<file path="src/rtl/dm_arbiter.sv">
// Data Memory arbiter between the CPU execution unit and the HMI host port.
// CPU has fixed priority; a saturating wait counter forces an HMI grant after MAX_WAIT cycles.
module dm_arbiter #(
    parameter int DM_ADDR_W = 8,
    parameter int MAX_WAIT  = 4,
    parameter int WAIT_W    = 4
) (
    input  logic                 cpu_clk,
    input  logic                 cpu_resetn,

    input  logic                 cpu_req,
    input  logic                 cpu_wr,
    input  logic [DM_ADDR_W-1:0] cpu_addr,
    input  logic [1:0]           cpu_type,
    input  logic [31:0]          cpu_wdata,
    output logic                 cpu_stall,
    output logic                 cpu_rvalid,
    output logic [31:0]          cpu_rdata,

    input  logic                 hmi_req,
    input  logic                 hmi_wr,
    input  logic [DM_ADDR_W-1:0] hmi_addr,
    input  logic [1:0]           hmi_type,
    input  logic [31:0]          hmi_wdata,
    output logic                 hmi_gnt,
    output logic                 hmi_rvalid,
    output logic [31:0]          hmi_rdata,

    output logic                 dm_en,
    output logic                 dm_wr,
    output logic [DM_ADDR_W-1:0] dm_addr,
    output logic [1:0]           dm_type,
    output logic [31:0]          dm_wdata,
    input  logic [31:0]          dm_rdata,
    output logic                 dm_owner
);

    // state  | meaning
    // IDLE   | address phase: arbitrate and issue at most one access
    // CPU_RD | CPU read data phase, addr/type held for the DM output mux
    // HMI_RD | HMI read data phase, addr/type held for the DM output mux
    typedef enum logic [1:0] {IDLE, CPU_RD, HMI_RD} state_t;

    state_t               state;
    state_t               state_nxt;
    logic [WAIT_W-1:0]    wait_cnt;
    logic [DM_ADDR_W-1:0] addr_q;
    logic [1:0]           type_q;
    logic                 hmi_win;
    logic                 cpu_win;

    always_comb begin
        state_nxt = state;
        hmi_win   = 1'b0;
        cpu_win   = 1'b0;
        dm_en     = 1'b0;
        dm_wr     = 1'b0;
        dm_addr   = addr_q;
        dm_type   = type_q;
        dm_wdata  = '0;
        hmi_gnt   = 1'b0;

        unique case (state)
            IDLE: begin
                if (hmi_req && (wait_cnt >= WAIT_W'(MAX_WAIT))) begin
                    hmi_win = 1'b1;
                end else if (cpu_req) begin
                    cpu_win = 1'b1;
                end else if (hmi_req) begin
                    hmi_win = 1'b1;
                end

                if (hmi_win) begin
                    dm_en    = 1'b1;
                    dm_wr    = hmi_wr;
                    dm_addr  = hmi_addr;
                    dm_type  = hmi_type;
                    dm_wdata = hmi_wdata;
                    hmi_gnt  = 1'b1;
                    if (!hmi_wr) state_nxt = HMI_RD;
                end else if (cpu_win) begin
                    dm_en    = 1'b1;
                    dm_wr    = cpu_wr;
                    dm_addr  = cpu_addr;
                    dm_type  = cpu_type;
                    dm_wdata = cpu_wdata;
                    if (!cpu_wr) state_nxt = CPU_RD;
                end
            end
            CPU_RD:  state_nxt = IDLE;
            HMI_RD:  state_nxt = IDLE;
            default: state_nxt = IDLE;
        endcase

        cpu_stall = cpu_req & ~cpu_win;

        // Keep the DM port and the CPU handshake quiet while reset is held.
        if (!cpu_resetn) begin
            hmi_win   = 1'b0;
            cpu_win   = 1'b0;
            dm_en     = 1'b0;
            dm_wr     = 1'b0;
            dm_addr   = '0;
            dm_type   = '0;
            dm_wdata  = '0;
            hmi_gnt   = 1'b0;
            cpu_stall = 1'b0;
        end
    end

    always_ff @(posedge cpu_clk or negedge cpu_resetn) begin
        if (!cpu_resetn) begin
            state      <= IDLE;
            wait_cnt   <= '0;
            addr_q     <= '0;
            type_q     <= '0;
            dm_owner   <= 1'b0;
            cpu_rvalid <= 1'b0;
            hmi_rvalid <= 1'b0;
            cpu_rdata  <= '0;
            hmi_rdata  <= '0;
        end else begin
            state      <= state_nxt;
            cpu_rvalid <= (state == CPU_RD);
            hmi_rvalid <= (state == HMI_RD);

            if (state == CPU_RD) cpu_rdata <= dm_rdata;
            if (state == HMI_RD) hmi_rdata <= dm_rdata;

            if (dm_en) begin
                addr_q   <= dm_addr;
                type_q   <= dm_type;
                dm_owner <= hmi_win;
            end

            if (hmi_req && !hmi_gnt) begin
                if (wait_cnt < WAIT_W'(MAX_WAIT)) wait_cnt <= wait_cnt + WAIT_W'(1);
            end else begin
                wait_cnt <= '0;
            end
        end
    end

endmodule

</file>
<file path="config.mk">
export PLATFORM = ihp-sg13g2
export DESIGN_NAME = dm_arbiter
export DESIGN_NICKNAME = d
export VERILOG_FILES = /design/src/rtl/dm_arbiter.sv
export SDC_FILE = /design/constraint.sdc
export NUM_CORES = 1
export LEC_CHECK = 0
export ABC_AREA = 1
export BUFFER_PORTS_ARGS = -buffer_cell sg13g2_buf_2
export CAP_MARGIN = 30
export CELL_PAD_IN_SITES_DETAIL_PLACEMENT = 1
export CELL_PAD_IN_SITES_GLOBAL_PLACEMENT = 2
export CORE_ASPECT_RATIO = 0.7
export CORE_MARGIN = 25
export CORE_UTILIZATION = 27
export CTS_CLUSTER_SIZE = 4
export DETAILED_ROUTE_END_ITERATION = 6
export GPL_ROUTABILITY_DRIVEN = 0
export GPL_TIMING_DRIVEN = 0
export HOLD_SLACK_MARGIN = 0.1
export MAX_ROUTING_LAYER = Metal4
export PLACE_DENSITY_LB_ADDON = 0.3
export SLEW_MARGIN = 0
export SYNTH_ARGS = -nofsm -noshare
export SYNTH_HDL_FRONTEND = slang
export SYNTH_SLANG_ARGS = --single-unit
</file>
<file path="constraint.sdc">
create_clock -name cpu_clk -period 1.2 [get_ports cpu_clk]
set_clock_uncertainty 0.2 [all_clocks]
set_input_delay 0 -clock cpu_clk [delete_from_list [all_inputs] [get_ports cpu_clk]]
set_output_delay 0 -clock cpu_clk [all_outputs]
set_load 0.1 [all_outputs]
</file>
==> results.sh <==
export IMPL_synth_area_um2=7670
export IMPL_final_area_um2=16500
export IMPL_fin_crit_sh_pct=146
export IMPL_area_growth_pct=116
export IMPL_rows=36
export IMPL_io_pins=235
export IMPL_drt_initial_drc_count=269
export IMPL_finalSetupViolCount=83
export IMPL_synth_top_cell_area_share_pct=53.0
export IMPL_power_density_nw_per_um2=782
export IMPL_setup_slack_ps=-550
export IMPL_die_h_um=191
export IMPL_clock_sinks=83
export IMPL_slew_headroom_pct=88.8
export IMPL_r2r_end="state[0]"
export IMPL_dp_slack_ps=-1020
export IMPL_cpPeakStageDelay_ps=210
export IMPL_final_common_cell="buf_2"
export IMPL_crit_type="reg2out"
export IMPL_htreeDepth=4
export IMPL_dpl_instance_area_um2=10200
export IMPL_grt_use_total_pct=13.3
export IMPL_max_cap_viol_count=0
export IMPL_start_kind="flip-flop"
export IMPL_clock_fmax_mhz=571
export IMPL_drt_wl_total_mm=38.3
export IMPL_hold_viol=3
export IMPL_drtAntennaViolNets=0
export IMPL_hold_class="in2reg"
export IMPL_slew_violations=0
export IMPL_drc=0
export IMPL_critPathMostFrequentCell="nand2_2"
export IMPL_die_width_um=251
export IMPL_insertion_delay_ps=290
export IMPL_synth_top_cell_by_area="dfrbpq_1"
export IMPL_viasPerCell=5.39
export IMPL_final_cell_mix="220 x buf_2, 125 x dlygate4sd3_1, 100 x inv_1"
export IMPL_clk_pin_slew_ps=30
export IMPL_taps=0
export IMPL_ys_top_cells_by_area="dfrbpq_1 53%, a21oi_1 9.0%, nor2_1 8.8%, nand2_1 8.5%, inv_1 6.5%"
export IMPL_rsz0062_at_grt="true"
export IMPL_r2r_slack_ps=-500
export IMPL_fp_dieArea_um2=48000
export IMPL_violations="negative hold slack, max-fanout violations, negative setup slack"
export IMPL_peakVddDrop_mv=20.0
export IMPL_crit_chain="inv_2, nand2_2, nand2_2, nand2_2, nor2_2, inv_4, buf_4, buf_2, o21ai_1, buf_8"
export IMPL_synth_cell_types=22
export IMPL_nets=1177
export IMPL_r2r_cells=17
export IMPL_drv_fanout=1
export IMPL_cts_buffer_depth=2
export IMPL_start_util_pct=28.1
export IMPL_grt_pass1_vias=6143
export IMPL_endpoint_kind="output port"
export IMPL_ys_ff_latch=83
export IMPL_dr_pass1_iters=4
export IMPL_drive_above_1_share_pct=46.2
export IMPL_cts_tree="done"
export IMPL_synth_seq_area_share_pct=53.0
export IMPL_rr_startpoint="state[0]"
export IMPL_netlist_instances=545
export IMPL_grt_max_degree=17
export IMPL_crit_end="dm_wdata[26]"
export IMPL_core_um2=27300
export IMPL_vias=5751
export IMPL_leakagePower_uw=0.764
export IMPL_min_period_ps=1750
export IMPL_cts_made_buffers=17
export IMPL_post_route_util_pct=60.6
export IMPL_clockRootBuffer="buf_8"
export IMPL_wl_per_cell_um=35.9
export IMPL_status="complete, but fails checks"
export IMPL_syn_nets=667
export IMPL_synth_warnings=1
export IMPL_setup_worst_path_start="wait_cnt[2]"
export IMPL_tns_ps=-26170
export IMPL_critPathRequiredTime_ps=1000
export IMPL_worstPathArrival_ps=1550
export IMPL_grt_overflow=0
export IMPL_synth_area_per_cell_um2=14.1
export IMPL_crit_slowest_cell="dfrbpq_2"
export IMPL_port_buffers=233
export IMPL_antenna_found_initial=0
export IMPL_num_antenna_cells=0
export IMPL_hpwl_mm=23.7
export IMPL_grt_pass1_wl_mm=50.9
export IMPL_tightest_slew_ps=282
export IMPL_crit_fanout=8
export IMPL_fin_hold_ws_ps=-52.7
-- layer usage --
layer	wire [µm]	global-route usage, %
Metal2	21400	24.7
Metal3	15900	14.9
Metal4	1020	0.0541
Metal5	0	-
-- metrics by stage --
step           instances  hold slack (ps)  power [µW]
6_report            1066            -52.7       12900
5_1_grt             1066            -27.1       13400
4_1_cts             1037             -139       12500
3_5_place_dp         823            -71.3        8720
3_3_place_gp         778            -65.3        8630
2_1_floorplan        545             -144        7660
-- cells in the mapped netlist (all sizes together) --
| cell type | instances |
|---|---|
| o21ai | 33 |
| and2 | 1 |
| dfrbpq | 83 |
| nor3 | 2 |
| a21oi | 77 |
| xnor2 | 1 |
| nor2 | 94 |
| a21o | 1 |
| nand3 | 22 |
| inv | 93 |
| buf | 31 |
| nand2 | 91 |
| nor2b | 13 |
| nor4 | 3 |
-- worst min-delay path by stage --
stage	cells past startpoint	slack [ps]	endpoint	start
2_1_floorplan	1	-140	state[1]	hmi_wr
3_3_place_gp	2	-70	state[1]	hmi_wr
3_5_place_dp	2	-70	state[1]	hmi_wr
4_1_cts	4	-140	wait_cnt[3]	hmi_req
5_1_grt	4	-30	state[0]	hmi_req
6_report	5	-50	state[0]	cpu_req
-- sequential cells by signal, summed over array words and instances (netlist names) --
register    cells
hmi_rvalid      1
state           2
hmi_rdata      32
cpu_rdata      32
wait_cnt        4
addr_q          8
type_q          2
cpu_rvalid      1
dm_owner        1
-- worst max-delay path: cells and delay by family (launching register included) --
family	cells	cell delay, ps
buf+inv	5	510
simple gates	4	320
flops	1	210
compound gates	1	210
-- cell families (layout without fill, tap and decap cells) --
group | count (synthesis) | count (layout) | share of synthesized area [%]
flip-flops | 83 | 83 | 53.0
buffers and inverters | 124 | 645 | 10.9
AND/OR/NAND/NOR | 226 | 226 | 22.6
AO/OA/AOI/OAI | 111 | 111 | 13.3
XOR/XNOR | 1 | 1 | 0.189
-- power breakdown --
part           internal, µW  switching [µW]
Clock                  2030             991
Sequential             4500             256
Combinational          1640            3520
Total                  8170            4770
-- timing repair --
item,CTS,global route
resized for setup,267,157
hold buffers,124,2
gates cloned,0,0
hold endpoints to repair,115,10
endpoints found under the setup margin,113,157
setup buffers,71,57
pin swaps,24,46
-- layout make-up --
class	instances	area, µm²
plain buffers	30	677
multi-input cells	338	3310
clock inverters	13	70.8
inverters	93	532
fillers	1752	10800
flip-flops and latches	83	4070
repair buffers	492	7140
clock buffers	17	749
Power figures use the tool's default switching activity.
